==> src/rtl/gsim_b_loader_if.sv <==
// Host b-word stream and solver-side burst signals for the GSIM b-vector loader.
// The master modport is the host/solver side and the slave modport is the loader.
interface gsim_b_loader_if #(
    parameter int DW = 16
);
    logic          s_valid;
    logic [DW-1:0] s_data;
    logic          s_ready;
    logic          gs_out_valid;
    logic          in_en;
    logic [DW-1:0] b_in;

    modport master (
        output s_valid, s_data, gs_out_valid,
        input  s_ready, in_en, b_in
    );

    modport slave (
        input  s_valid, s_data, gs_out_valid,
        output s_ready, in_en, b_in
    );
endinterface

==> src/rtl/gsim_b_loader.sv <==
// Buffers one N-word b-vector from the host and replays it to the GSIM solver as an
// N-cycle burst, then waits out the solver result window before the next burst.
module gsim_b_loader #(
    parameter int N       = 16,
    parameter int DW      = 16,
    parameter int TIMEOUT = 4096
) (
    input  logic              clk,
    input  logic              reset,
    gsim_b_loader_if.slave    bus,
    output logic              busy,
    output logic              done,
    output logic [7:0]        solve_cnt,
    output logic              err_timeout
);
    localparam int AW = $clog2(N);
    localparam int CW = $clog2(N + 1);
    localparam int WW = (TIMEOUT > 1) ? $clog2(TIMEOUT) : 1;

    localparam logic [CW-1:0] FULL    = CW'(N);
    localparam logic [CW-1:0] LAST_WR = CW'(N - 1);
    localparam logic [AW-1:0] LAST_RD = AW'(N - 1);
    localparam logic [WW-1:0] WD_LAST = WW'(TIMEOUT - 1);

    typedef enum logic [1:0] {FILL, BURST, BUSY} state_t;

    state_t        state, state_next;
    logic [CW-1:0] count;
    logic [AW-1:0] rd_idx;
    logic [WW-1:0] wd;
    logic          seen_hi;
    logic [DW-1:0] vec [N];
    logic          accept, fill_done, complete, timeout_hit, burst_last;

    // Everything facing the solver comes from registers so host activity cannot glitch it.
    assign bus.s_ready = (state != BURST) && (count < FULL);
    assign bus.in_en   = (state == BURST);
    assign bus.b_in    = (state == BURST) ? vec[rd_idx] : '0;
    assign busy        = (state != FILL);

    assign accept     = bus.s_valid && bus.s_ready;
    assign fill_done  = (count == FULL) || (accept && (count == LAST_WR));
    assign burst_last = (state == BURST) && (rd_idx == LAST_RD);

    always_ff @(posedge clk or posedge reset) begin
        if (reset) state <= FILL;
        else        state <= state_next;
    end

    always_comb begin
        state_next  = state;
        complete    = 1'b0;
        timeout_hit = 1'b0;
        unique case (state)
            FILL:  if (fill_done) state_next = BURST;
            BURST: if (rd_idx == LAST_RD) state_next = BUSY;
            BUSY: begin
                // A genuine completion wins over a watchdog expiry landing on the same edge.
                if (seen_hi && !bus.gs_out_valid)          complete    = 1'b1;
                else if ((TIMEOUT > 0) && (wd == WD_LAST)) timeout_hit = 1'b1;
                if (complete || timeout_hit) state_next = fill_done ? BURST : FILL;
            end
            default: state_next = FILL;
        endcase
    end

    always_ff @(posedge clk or posedge reset) begin
        if (reset) begin
            count       <= '0;
            rd_idx      <= '0;
            wd          <= '0;
            seen_hi     <= 1'b0;
            done        <= 1'b0;
            solve_cnt   <= 8'd0;
            err_timeout <= 1'b0;
        end else begin
            done <= complete;
            if (complete)    solve_cnt   <= solve_cnt + 8'd1;
            if (timeout_hit) err_timeout <= 1'b1;

            if (burst_last) begin
                count  <= '0;
                rd_idx <= '0;
            end else begin
                if (accept)           count  <= count + CW'(1);
                if (state == BURST)   rd_idx <= rd_idx + AW'(1);
            end

            if ((state == BUSY) && (state_next == BUSY)) begin
                wd      <= wd + WW'(1);
                seen_hi <= seen_hi | bus.gs_out_valid;
            end else begin
                wd      <= '0;
                seen_hi <= 1'b0;
            end
        end
    end

    always_ff @(posedge clk) begin
        if (accept) vec[count[AW-1:0]] <= bus.s_data;
    end
endmodule

==> src/flat_wrapper.sv <==
// flat-port wrapper written by rule: the top's interface ports become plain ports
module gsim_b_loader_flat 
#(
    parameter int N       = 16,
    parameter int DW      = 16,
    parameter int TIMEOUT = 4096
)
  (clk, reset, busy, done, solve_cnt, err_timeout, bus_s_valid, bus_s_data, bus_gs_out_valid, bus_s_ready, bus_in_en, bus_b_in);
  gsim_b_loader_if #(.DW(DW)) bus_i ();
  input  logic clk;
  input  logic reset;
  output logic busy;
  output logic done;
  output logic [7:0] solve_cnt;
  output logic err_timeout;
  input wire logic [$bits(bus_i.s_valid)-1:0] bus_s_valid;
  input wire logic [$bits(bus_i.s_data)-1:0] bus_s_data;
  input wire logic [$bits(bus_i.gs_out_valid)-1:0] bus_gs_out_valid;
  output wire logic [$bits(bus_i.s_ready)-1:0] bus_s_ready;
  output wire logic [$bits(bus_i.in_en)-1:0] bus_in_en;
  output wire logic [$bits(bus_i.b_in)-1:0] bus_b_in;
  assign bus_i.s_valid = bus_s_valid;
  assign bus_i.s_data = bus_s_data;
  assign bus_i.gs_out_valid = bus_gs_out_valid;
  assign bus_s_ready = bus_i.s_ready;
  assign bus_in_en = bus_i.in_en;
  assign bus_b_in = bus_i.b_in;
  gsim_b_loader #(.N(N), .DW(DW), .TIMEOUT(TIMEOUT)) u_core (.clk(clk), .reset(reset), .bus(bus_i), .busy(busy), .done(done), .solve_cnt(solve_cnt), .err_timeout(err_timeout));
endmodule
==> config.mk <==
export PLATFORM = asap7
export DESIGN_NAME = gsim_b_loader_flat
export DESIGN_NICKNAME = d
export VERILOG_FILES = /design/src/rtl/gsim_b_loader_if.sv /design/src/rtl/gsim_b_loader.sv /design/src/flat_wrapper.sv
export SDC_FILE = /design/constraint.sdc
export NUM_CORES = 1
export LEC_CHECK = 0
export BUFFER_PORTS_ARGS = -buffer_cell BUFx2_ASAP7_75t_R
export CORE_MARGIN = 3
export CORE_UTILIZATION = 44
export CORNER = BC
export CTS_CLUSTER_DIAMETER = 30
export DETAILED_ROUTE_END_ITERATION = 10
export SLEW_MARGIN = 20
export SYNTH_ARGS = -nofsm -noshare
export SYNTH_HDL_FRONTEND = slang
export SYNTH_SLANG_ARGS = --single-unit
==> constraint.sdc <==
# times in ps, capacitances in fF
create_clock -name clk -period 220 [get_ports clk]
set_input_delay 44 -clock clk [delete_from_list [all_inputs] [get_ports clk]]
set_output_delay 44 -clock clk [all_outputs]
set_load 2 [all_outputs]
# Word level (Yosys, flattened, before mapping)
# Memory sizes are Yosys's and may differ from the RTL's.
# Cells that the tools add are included.
[totals]
ff_bits = 34
latch_bits = 0
ram_bits = 256
rom_bits = 0
in_bits = 20
output_inout_bits = 29
mem_count = 1
[mem_list]
columns = ["name", "words", "word_bits", "rd", "rd_clocked_by_memory_dff", "wr", "line_no", "text"]
rows = [
  ["u_core.vec", 16, 16, 1, 0, 1, "gsim_b_loader.sv:32", "logic [DW-1:0] vec [N];"],
]
[op_classes]
add_sub_neg = 4
multipliers = 0
div_mod_pow = 0
n_lt_le_gt_ge = 1
eq_ne = 8
shifts = 0
n_mux = 21
bitwise = 1
n_reduce_logical = 13
[op_table]
columns = ["op", "count"]
rows = [
  ["$mux W16", 1],
  ["$add A12 B1 Y12 const B", 1],
  ["$eq A12 B12 Y1 const B", 1],
  ["$mux W12", 1],
  ["$mux W1", 11],
  ["$mux W5", 2],
  ["$add A8 B1 Y8 const B", 1],
  ["$mux W4", 2],
  ["$logic_and A1 B1 Y1", 6],
  ["$mux W2", 3],
  ["$pmux W2 S3", 1],
  ["$reduce_bool A2 Y1", 3],
  ["$add A5 B1 Y5 const B", 1],
  ["$eq A5 B4 Y1 const B", 1],
  ["$eq A5 B5 Y1 const B", 1],
  ["$lt A5 B5 Y1 const B", 1],
  ["$add A4 B1 Y4 const B", 1],
  ["$eq A2 B2 Y1 const B", 2],
  ["$eq A4 B4 Y1 const B", 1],
  ["$eq A2 B1 Y1 const B", 1],
  ["$logic_not A2 Y1", 1],
  ["$logic_or A1 B1 Y1", 2],
  ["$ne A2 B1 Y1 const B", 1],
  ["$logic_not A1 Y1", 1],
  ["$or A1 B1 Y1", 1],
]

# Longest topological paths before layout
# Gate-level depths: netlist (run 1).
[depth]
ltp_word = 11
ltp_mapped = 8
ltp_nobuf = 5

# Least setup slack after synthesis (run 1)
# Ideal clock, no wire load.
[synth_timing]
kind = "reg-to-output"
startpoint = "reg u_core.rd_idx[0]"
endpoint = "out bus_b_in[3]"
arrival_time_ps = 182.6
setup_slack_ps = -6.6
path_stages_with_launch = 9
path_buffers = 3
path_cell_list = "DFFASRHQNx1 BUFx3 INVx2 BUFx2 BUFx3 OA211x2 OA21x2 AO21x1 AO32x1"
[synth_via]
elab_chain_len = 2
[synth_rtl]
columns = ["item", "line_no", "text"]
rows = [
  ["from (decl)", "gsim_b_loader.sv:29", "logic [AW-1:0] rd_idx;"],
  ["from (signal assigned)", "gsim_b_loader.sv:86", "if (state == BURST) rd_idx <= rd_idx + AW'(1);"],
  ["$mem_v2 Z16 W16", "-", ""],
  ["$mux W16", "gsim_b_loader.sv:38", "assign bus.b_in = (state == BURST) ? vec[rd_idx] : '0;"],
  ["to (decl)", "flat_wrapper.sv:21", "output wire logic [$bits(bus_i.b_in)-1:0] bus_b_in;"],
]
# No other way between the ends.

# Worst setup path after layout (run 1)
[layout_timing]
startpoint = "reg u_core.rd_idx[1]"
endpoint = "out bus_b_in[6]"
# The elaborated chain is that of the path after synthesis.

==> metrics.md, run 1 <==
| Metric | Value |
|---|---|
| Setup_tns | `-1736 ps` |
| Worst Tran Pin Value | `68.96 ps` |
| Dominant cell type by area after synthesis | `DFFHQNx1` |
| Synth Cell Area | `197.9 um2` |
| Hpwl dp | `between 3 and 4 mm` |
| Adder-Cell Fraction of Synth Area | `0` |
| Sequential share of the synthesized area | `0.4424` |
| Largest net degree at the start of global routing | `35` |
| Share of layout cells above drive strength 1 | `0.3760` |
| Placed cell area | `about 210 um2` |
| First-pass GRT wire length | `6.740 mm` |
| Min Tclk post-route | `~330 ps` |
| DP Worst Slack | `-35.73 ps` |
| Final setup viols | `18` |
| Share of power burned in registers | `0.377` |
| Clock group share of total power | `0.151` |
| M2 Wirelength | `1.997 mm` |
| Ys async rst share | `0.1172` |
| Finished Layout Cells | `1,832` |
| Status | `finished with violations` |
| First DRT Iteration DRCs | `about 270` |
| Critical Path Stages | `8` |
| Crit path largest cell delay | `~53 ps` |
| Synth warnings | `1` |
| Detailed-route via count | `around 14,000` |
| H-tree depth | `2` |
| Slowest cell on the critical path | `DFFASRHQNx1` |
| Main combinational cell family by area after synthesis | `compound AO/OA/AOI/OAI gates` |
| Final hold violation count | `0` |
| Starting Density | `0.4496` |
| Top cells by area, synth | `DFFHQNx1 (38%), NAND2x1 (12%), OA21x2 (9.2%)` |
| Top-count cell post-synth | `NAND2x1` |
| WP buf/inv | `3` |
| Die Area | `740.1 um2` |
| CTS root buf | `BUFx4` |
| FF-to-FF path depth | `7` |
| Vias in the first global route | `approximately 12,000` |
| Worst-Skew Late Latency | `~73 ps` |
| Max Slew Vio Count | `0` |
| Vias per cell | `approximately 7.5` |
| CTS Buffer Depth | `3` |
| CTS sink count | `290` |
| Final net count | `1,673` |
| Die width | `approximately 27 um` |
| GPL Wtd Cong | `~0.58` |
| Max-cap viol count | `0` |
| Crit path top cell by count | `BUFx6f` |
| Static leakage | `0.1424 uW` |
| Final worst setup slack | `-110.1 ps` |
| Syn-to-layout area delta | `12.95%` |
| CP Data Required Time | `176 ps` |
| Pwr dens | `a little over 50,000 nW/um2` |
| ANT cells | `0` |
| Synthesized instance count | `1,530` |
| CTS clk-pin slew, worst paths | `12 ps` |
| CP Capture Type | `output port` |
| Sw Share | `0.3231` |
| Min-Delay Path Depth | `2` |
| Setup crit start kind | `flip-flop` |
| Total CTS buffers | `36` |
| Compound-Gate Fraction of Synth Area | `0.2338` |
| Crit path max-delay family | `simple AND/OR/NAND/NOR gates` |
| RSZ-0062 raised after global routing | `yes` |
| Min-Delay Path Class | `in2reg` |
| Num ports | `49` |
| First-pass iteration count of the detailed router | `4` |
| Synth cell types | `38` |
| Gate power share | `0.472` |
| Internal Dissipation | `about 8000 uW` |
| Worst slew margin | `0.7845` |
| Tcrit/Tclk final | `1.501` |
| CTS tree | `built` |
| Crit path DAT | `~290 ps` |
| Fin area | `223.5 um2` |
| Row Count | `just under 80` |
| All-layer global routing usage | `0.07154` |
| Detailed Route WL | `4.582 mm` |
| Seq cells post-synth | `290` |
| CP max FO | `13` |
| M3 WL | `around 2.0 mm` |
| Failing checks | `setup timing` |
| XOR/XNOR share of the synthesized area | `0.01061` |
| Tot Pwr | `11,580 uW` |
| NetSw | `approximately 3700 uW` |
| Area share of the largest cell type after synthesis | `0.3773` |
| Global route overflow | `0` |
| Commonest cells post-synth | `NAND2x1 (274), DFFHQNx1 (256), OA21x2 (179)` |
| DRC violations left | `0` |
| Syn_area_per_cell | `~0.13 um2` |
| Crit Path Class | `reg2out` |
| Port Buf Inserts | `48` |
| Achievable frequency | `3029 MHz` |
| Post-synth top flop | `DFFHQNx1` |
| Post-DR wirelength/cell | `roughly 2.5 um` |
| Worst Skew | `around 4.7 ps` |
| M4 wire len | `438 um` |
| Antenna-violating nets left | `0` |
| Core ar. | `between 400 and 500 um2` |
| Simple-gate share of the synthesized area | `0.2331` |
| Chip Height | `roughly 27 um` |
| Post-Place Cells | `about 1,700` |
| Worst VDD drop | `approximately 17 mV` |
| Critical path cell sequence | `BUFx6f > BUFx6f > NAND2x1 > OA211x2 > OA21x2 > OR4x1 > AND3x1 > BUFx3` |
[cells by family after synthesis]
group | Yosys count
DFF | 290
buffers and inverters | 263
and+or+nand+nor | 512
xor gates and xnor gates | 13
AOI/OAI and AO/OA | 451
other | 1
[sequential cells by signal (all words and copies together) (netlist names)]
register and flops:
u_core.seen_hi 1, u_core.err_timeout 1, u_core.rd_idx 4, u_core.solve_cnt 8
u_core.state 2, u_core.done 1, u_core.wd 12, u_core.vec 256
u_core.count 5
[cell type report]
cell class	instances	area, um2
sequential	290	87.54
multi-input combinational	978	95.11
fill	2339	216.6
tie	34	1.487
tap	154	4.491
inverter	139	6.182
timing repair buffer	174	19.51
clock buffer	63	9.156
[per-layer routing]
layer / vias up / part of all wire / track usage
M3: 649 / 0.44 / 0.1324
M1: 5291 / - / -
M5: 2 / 0.026 / 0.01568
M4: 93 / 0.096 / 0.01972
M6: 0 / 0 / 0
M7: - / 0 / 0
M2: 7660 / 0.44 / 0.1809
[final timing paths]
kind	end	startpoint	slack [ps]
setup / recovery	bus_b_in[6]	u_core.rd_idx[1]	-110
hold / removal	u_core.vec[6][2]	bus_s_data[2]	5
setup reg to reg	u_core.vec[13][10]	u_core.state[0]	3
hold reg to reg	u_core.solve_cnt[7]	u_core.solve_cnt[7]	43
max in group asynchronous	u_core.rd_idx[2]	reset	183
min in group asynchronous	u_core.solve_cnt[4]	reset	11
[cells in the final DEF, fill, tap and decap left out, drive strengths merged]
master,n
NAND2,274
DFFHQN,256
BUF,237
OA21,179
INV,139
AO21,135
OA211,112
NOR2,79
AND2,53
DFFASRHQN,34
TIEHI,34
AND3,31
OR3,28
OR4,26
OAI21,16
XNOR2,11
OR2,10
AO32,6
OR5,6
AND4,3
AND5,3
AO211,2
XOR2,2
AO33,1
OA33,1
[repair_timing]
action                     CTS  global route
cloned                       5             6
hold endpoints to repair    36             0
resized for setup           61            24
pin swaps                   37            11
setup endpoints to repair   19            99
hold buffers                 4             0
setup buffers               17             3
[worst reg2reg max path, stage by stage (launching register included)]
cell         delay (ps)
DFFASRHQNx1          45
INVx2                11
BUFx3                18
AO211x2              25
OR5x2                53
BUFx2                29
NAND2x1              11
OA21x2               17
[power by group through the flow]
stage | clock network (uW) | registers, uW | logic, uW
2_1_floorplan | 0 | 4360 | 4320
3_3_place_gp | 0 | 4430 | 5030
3_5_place_dp | 0 | 4430 | 5050
4_1_cts | 1760 | 4370 | 5370
5_1_grt | 1820 | 4420 | 5700
6_report | 1750 | 4370 | 5470
[through the flow]
stage               hold WS [ps]    util
floorplan                  42.79       -
global placement           42.33  0.4735
detailed placement         42.20  0.4735
CTS                        2.098  0.5044
global route              0.3780  0.5078
finish                     4.826  0.5078
Power figures use the tool's default switching activity.
==> inputs of run 2 (changes only) <==
--- a/config.mk
+++ b/config.mk
@@ -9,8 +9,10 @@
 export CORE_MARGIN = 3
 export CORE_UTILIZATION = 44
 export CORNER = BC
-export CTS_CLUSTER_DIAMETER = 30
+export CTS_CLUSTER_DIAMETER = 25
 export DETAILED_ROUTE_END_ITERATION = 10
+export SETUP_SLACK_MARGIN = 10.0
+export SKIP_LAST_GASP = 1
 export SLEW_MARGIN = 20
 export SYNTH_ARGS = -nofsm -noshare
 export SYNTH_HDL_FRONTEND = slang
==> run 2 against run 1 <==
  * The flow still finishes with violations (setup timing)
  * Global-route usage increased by 0.080 points
  * Critical path depth unchanged
  * Combinational power decreased by 0.9%
  * Via count increased by 2.6%
  * Register-to-register slack got worse by 9 ps
  * Final area increased by 2.8%
  * Critical path type unchanged
  * Largest cell class unchanged
  * Largest power group unchanged
==> metrics.md, run 2 (synthesis gave the netlist of run 1 again) <==
| Metric | Value |
|---|---|
| CTS sink count | `slightly below 300` |
| Status | `finished with violations` |
| Fillcell total | `2,240` |
| Vias in the first global route | `11,835` |
| Final setup viols | `40` |
| Post-DR wirelength/cell | `around 2.7 um` |
| All-layer global routing usage | `0.07234` |
| CP Capture Type | `output port` |
| First-pass GRT wire length | `slightly below 7 mm` |
| M4 wire len | `approximately 460 um` |
| Num ports | `49` |
| Final hold violation count | `0` |
| Detailed Route WL | `roughly 5.0 mm` |
| Tcrit/Tclk final | `1.493` |
| Vias per cell | `7.553` |
| Chip Height | `around 27 um` |
| Final worst setup slack | `-108.5 ps` |
| GPL Wtd Cong | `between 0.5 and 0.6` |
| CTS clk-pin slew, worst paths | `~11 ps` |
| Max Slew Vio Count | `0` |
| Global route overflow | `0` |
| M2 Wirelength | `2.024 mm` |
| Max reg flops | `approximately 260` |
| Slowest cell on the critical path | `DFFASRHQNx1` |
| ANT cells | `0` |
| Starting Density | `0.4496` |
| Die Area | `between 700 and 800 um2` |
| Worst slew margin | `0.7290` |
| Hpwl dp | `between 3 and 4 mm` |
| Largest net degree at the start of global routing | `35` |
| RSZ-0062 raised after global routing | `yes` |
| Max-cap viol count | `0` |
| Most frequent cells in the layout | `DFFHQNx1 (256), NAND2x1 (222), OA21x2 (179)` |
| Syn-to-layout area delta | `16.11%` |
| Worst Tran Pin Value | `86.71 ps` |
| Port Buf Inserts | `between 40 and 50` |
| Failing checks | `setup timing` |
| Setup crit start kind | `flip-flop` |
| CTS root buf | `BUFx4` |
| DRC violations left | `0` |
| Tot Pwr | `between 10,000 and 15,000 uW` |
| Final net count | `1,704` |
| CTS Buffer Depth | `3` |
| H-tree depth | `2` |
| Worst Skew | `5.110 ps` |
| Multi-input logic area | `98.33 um2` |
| First-pass iteration count of the detailed router | `4` |
| CTS tree | `built` |
| Detailed-route via count | `14,049` |
| DP Worst Slack | `-29.05 ps` |
| Worst VDD drop | `18.44 mV` |
| Core ar. | `roughly 440 um2` |
| M3 WL | `2.424 mm` |
| Worst-Skew Late Latency | `73 ps` |
| Achievable frequency | `roughly 3000 MHz` |
| Pwr dens | `50,150 nW/um2` |
| First DRT Iteration DRCs | `around 230` |
| Die width | `~27 um` |
| Share of layout cells above drive strength 1 | `0.4209` |
| Min Tclk post-route | `between 300 and 400 ps` |
| Final Core Density | `0.5220` |
| Crit Path Class | `reg2out` |
| Antenna-violating nets left | `0` |
| Critical path cell sequence | `BUFx6f > BUFx4f > NAND2x1 > OA211x2 > OA21x2 > OR4x1 > AND3x1 > BUFx2` |
| Total CTS buffers | `36` |
| Crit path DAT | `between 200 and 300 ps` |
| Row Count | `77` |
| Most common cell after layout, fill and taps aside | `DFFHQNx1` |
| Min-Delay Path Class | `in2reg` |
| Crit path largest cell delay | `about 47 ps` |
| Static leakage | `roughly 0.15 uW` |
| CP Data Required Time | `around 180 ps` |
| Register area | `87.54 um2` |
| CP max FO | `8` |
## run 2: layer usage
metal | track usage | part of all wire
M2 | 0.1779 | 0.40
M3 | 0.1416 | 0.48
M4 | 0.01868 | 0.092
M5 | 0.01232 | 0.021
M6 | 0 | 0
M7 | 0 | 0
## run 2: stage by stage
stage	cell area (um2)	std cells	TNS, ps	hold slack, ps
final	229.7	1860	-1752	4.834
after detailed placement	208.2	1736	-414.5	42.28
after CTS	217.5	1802	-1711	1.132
after global routing	229.7	1860	-2045	0.06685
after floorplan	200.7	1563	0	42.79
after global placement	208.2	1736	-405.2	41.92
## run 2: final cells by class
cell class | count | share of cell area
inverters | 139 | 0.02704
multi-input cells | 977 | 0.4280
well taps | 154 | 0.01955
tie cells | 34 | 0.006474
clock buffers | 60 | 0.03757
repair buffers | 206 | 0.1003
flip-flops and latches | 290 | 0.3811
## run 2: path summary, 6_finish.rpt
kind	startpoint	slack, ps	cells after the start	endpoint
worst max-delay path	u_core.rd_idx[1]	-108	8	bus_b_in[6]
worst min-delay path	bus_s_data[13]	5	2	u_core.vec[1][13]
worst max register to register	u_core.state[1]	-6	8	u_core.vec[11][13]
worst min register to register	u_core.solve_cnt[7]	43	2	u_core.solve_cnt[7]
max in group asynchronous	reset	189	4	u_core.count[4]
min in group asynchronous	reset	9	4	u_core.wd[10]
## run 2: power breakdown
| part | internal [uW] | total, uW | switching (uW) |
|---|---|---|---|
| clock network | 954 | 1680 | 723 |
| logic | 3130 | 5420 | 2290 |
| registers | 3670 | 4430 | 755 |
## run 2: worst max-delay path, delay by kind of cell (launching register included)
kind                   cells  cell delay (ps)
AO/OA/AOI/OAI              2               43
flip-flops                 1               47
buffers and inverters      3               60
AND/OR/NAND/NOR            3               54
## run 2: timing repair
item | in CTS | in global routing
hold buffers | 3 | 0
setup buffers | 3 | 35
gates cloned | 0 | 23
pin swaps | 2 | 19
endpoints found under the setup margin | 19 | 233
gates resized for setup | 6 | 152
endpoints found under the hold margin | 36 | 0
==> inputs of run 3 (changes only) <==
--- a/config.mk
+++ b/config.mk
@@ -6,7 +6,7 @@
 export NUM_CORES = 1
 export LEC_CHECK = 0
 export BUFFER_PORTS_ARGS = -buffer_cell BUFx2_ASAP7_75t_R
-export CORE_MARGIN = 3
+export CORE_MARGIN = 2
 export CORE_UTILIZATION = 44
 export CORNER = BC
 export CTS_CLUSTER_DIAMETER = 25
==> run 3 against run 2 <==
  * The flow still finishes with violations (setup timing)
  * Non-clock buffer count increased by 33
  * Utilization is 2.3 points higher
  * Sequential cell count unchanged
  * Register-to-register slack lost 25 ps
  * Global-route usage is 1.4 points higher
  * Count of clock-buffer cells in the layout up 1
  * Fmax up 0.90%
  * Clock power hardly changed
  * Combinational power up 5.9%
  * Worst hold slack worse by 0.24 ps
  * Final area rose by 4.1%
  * Critical endpoint is now bus_b_in[10]
  * Largest cell class unchanged
  * Highest routed layer unchanged
==> metrics.md, run 3 (synthesis gave the netlist of run 1 again) <==
| Metric | Value |
|---|---|
| Status | `finished with violations` |
| Failing checks | `setup timing` |
| Gate power share | `0.480` |
| Final setup viols | `170` |
| Share of layout cells above drive strength 1 | `0.4630` |
| Num ports | `a little under 50` |
| Fin area | `~240 um2` |
| First-pass iteration count of the detailed router | `4` |
| Starting Density | `0.4507` |
| Crit path max-delay family | `buffers and inverters` |
| Worst Skew | `6.062 ps` |
| Detailed Route WL | `~5.4 mm` |
| Core ar. | `439.0 um2` |
| NetSw | `3946 uW` |
| Slowest cell on the critical path | `DFFASRHQNx1` |
| RSZ-0062 raised after global routing | `yes` |
| Crit path DAT | `282 ps` |
| Critical path cell sequence | `BUFx6f > INVx3 > BUFx6f > OA211x2 > OA21x2 > OR4x1 > AND3x2 > BUFx2` |
| All-layer global routing usage | `0.08677` |
| Worst Tran Pin Value | `81.92 ps` |
| Most common cell after layout, fill and taps aside | `DFFHQNx1` |
| Worst VDD drop | `roughly 18 mV` |
| Row Count | `77` |
| Final net count | `between 1,500 and 2,000` |
| Post-DR wirelength/cell | `2.850 um` |
| Max-cap viol count | `0` |
| Share of power burned in registers | `0.377` |
| Clock group share of total power | `0.143` |
| Syn-to-layout area delta | `20.82%` |
| Max reg flops | `~260` |
| GPL Wtd Cong | `~0.56` |
| Most frequent cells in the layout | `DFFHQNx1 (256), OA21x2 (179), NAND2x1 (169)` |
| Die Area | `approximately 640 um2` |
| Die width | `25.21 um` |
| Crit Path Class | `reg2out` |
| CTS root buf | `BUFx4` |
| Static leakage | `0.1687 uW` |
| ANT cells | `0` |
| DP Worst Slack | `-30.05 ps` |
| Total CTS buffers | `37` |
| Antenna-violating nets left | `0` |
| Global route overflow | `0` |
| Max Slew Vio Count | `0` |
| CTS clk-pin slew, worst paths | `13 ps` |
| Min-Delay Path Class | `in2reg` |
| First DRT Iteration DRCs | `about 360` |
| First-pass GRT wire length | `between 6 and 7 mm` |
| Achievable frequency | `a little over 3000 MHz` |
| Sw Share | `0.3302` |
| Internal Dissipation | `around 8000 uW` |
| CP max FO | `8` |
| CTS sink count | `290` |
| Worst-Skew Late Latency | `~75 ps` |
| Worst slew margin | `0.7440` |
| Port Buf Inserts | `48` |
| CTS tree | `built` |
| Pwr dens | `approximately 50,000 nW/um2` |
| Detailed-route via count | `14,578` |
| Vias in the first global route | `11,915` |
| Tcrit/Tclk final | `1.480` |
| H-tree depth | `2` |
| Min Tclk post-route | `between 300 and 400 ps` |
| Final worst setup slack | `-105.5 ps` |
| Setup_tns | `-4083 ps` |
| CTS Buffer Depth | `3` |
| Hpwl dp | `a little over 3 mm` |
| CP Data Required Time | `approximately 180 ps` |
| WP buf/inv | `4` |
| Chip Height | `around 25 um` |
| Largest net degree at the start of global routing | `35` |
| DRC violations left | `0` |
| Crit path largest cell delay | `between 40 and 50 ps` |
| Vias per cell | `roughly 7.7` |
| Placed cell area | `208.6 um2` |
| Crit path top cell by count | `BUFx6f` |
| CP Capture Type | `output port` |
| Setup crit start kind | `flip-flop` |
| Final hold violation count | `0` |
==> run 3: cell types whose count changed in the layout (fill, tap and decap cells not counted), sizes merged <==
cell	change
AO211	-1
INV	+5
AND2	+1
BUF	+34
==> run 3: metal layers <==
metal	track usage	vias to the layer above	wire length, um
M1	-	5420	-
M7	0	-	0
M5	0.01594	0	97
M6	0	0	0
M3	0.1666	924	2581
M2	0.2149	8144	2110
M4	0.02578	90	623
==> run 3: layout make-up <==
type	instances	area (um2)
fill	2217	199.9
multi-input combinational	977	101.7
sequential	290	87.54
timing repair buffer	239	28.52
clock buffer	61	8.588
inverter	139	6.255
tap	154	4.491
tie	34	1.487
clock inverter	4	0.3645
timing repair inverter	1	0.08748
==> run 3: worst paths after layout <==
check | start | cells after the start | slack (ps) | end
max in group asynchronous | reset | 4 | 190 | u_core.wd[10]
hold / removal | bus_s_data[12] | 2 | 5 | u_core.vec[13][12]
min in group asynchronous | reset | 4 | 7 | u_core.wd[9]
setup / recovery | u_core.rd_idx[0] | 8 | -106 | bus_b_in[10]
hold reg to reg | u_core.solve_cnt[7] | 2 | 42 | u_core.solve_cnt[7]
setup reg to reg | u_core.state[0] | 9 | -30 | u_core.vec[13][11]
==> run 3: power groups by stage <==
stage	clock [uW]	sequential [uW]	combinational, uW
floorplan	0	4360	4390
global placement	0	4430	5000
detailed placement	0	4430	5020
CTS	1720	4370	5300
global route	1790	4550	5950
finish	1710	4500	5740
==> run 3: timing repair <==
action,4_1_cts,5_1_grt
hold buffers,5,4
gates cloned,4,36
pin swaps,1,22
endpoints found under the hold margin,45,9
resized for setup,38,238
endpoints found under the setup margin,24,211
setup buffers,18,27
==> run 3: metrics by stage <==
step / hold WS (ps) / utilization / std cells / power [uW]
detailed placement: 42.08 / 0.4753 / 1742 / 9448
global route: 0.2150 / 0.5446 / 1899 / 12290
floorplan: 42.79 / - / 1563 / 8746
CTS: 0.6637 / 0.5062 / 1834 / 11390
finish: 4.593 / 0.5446 / 1899 / 11950
global placement: 42.15 / 0.4753 / 1742 / 9430
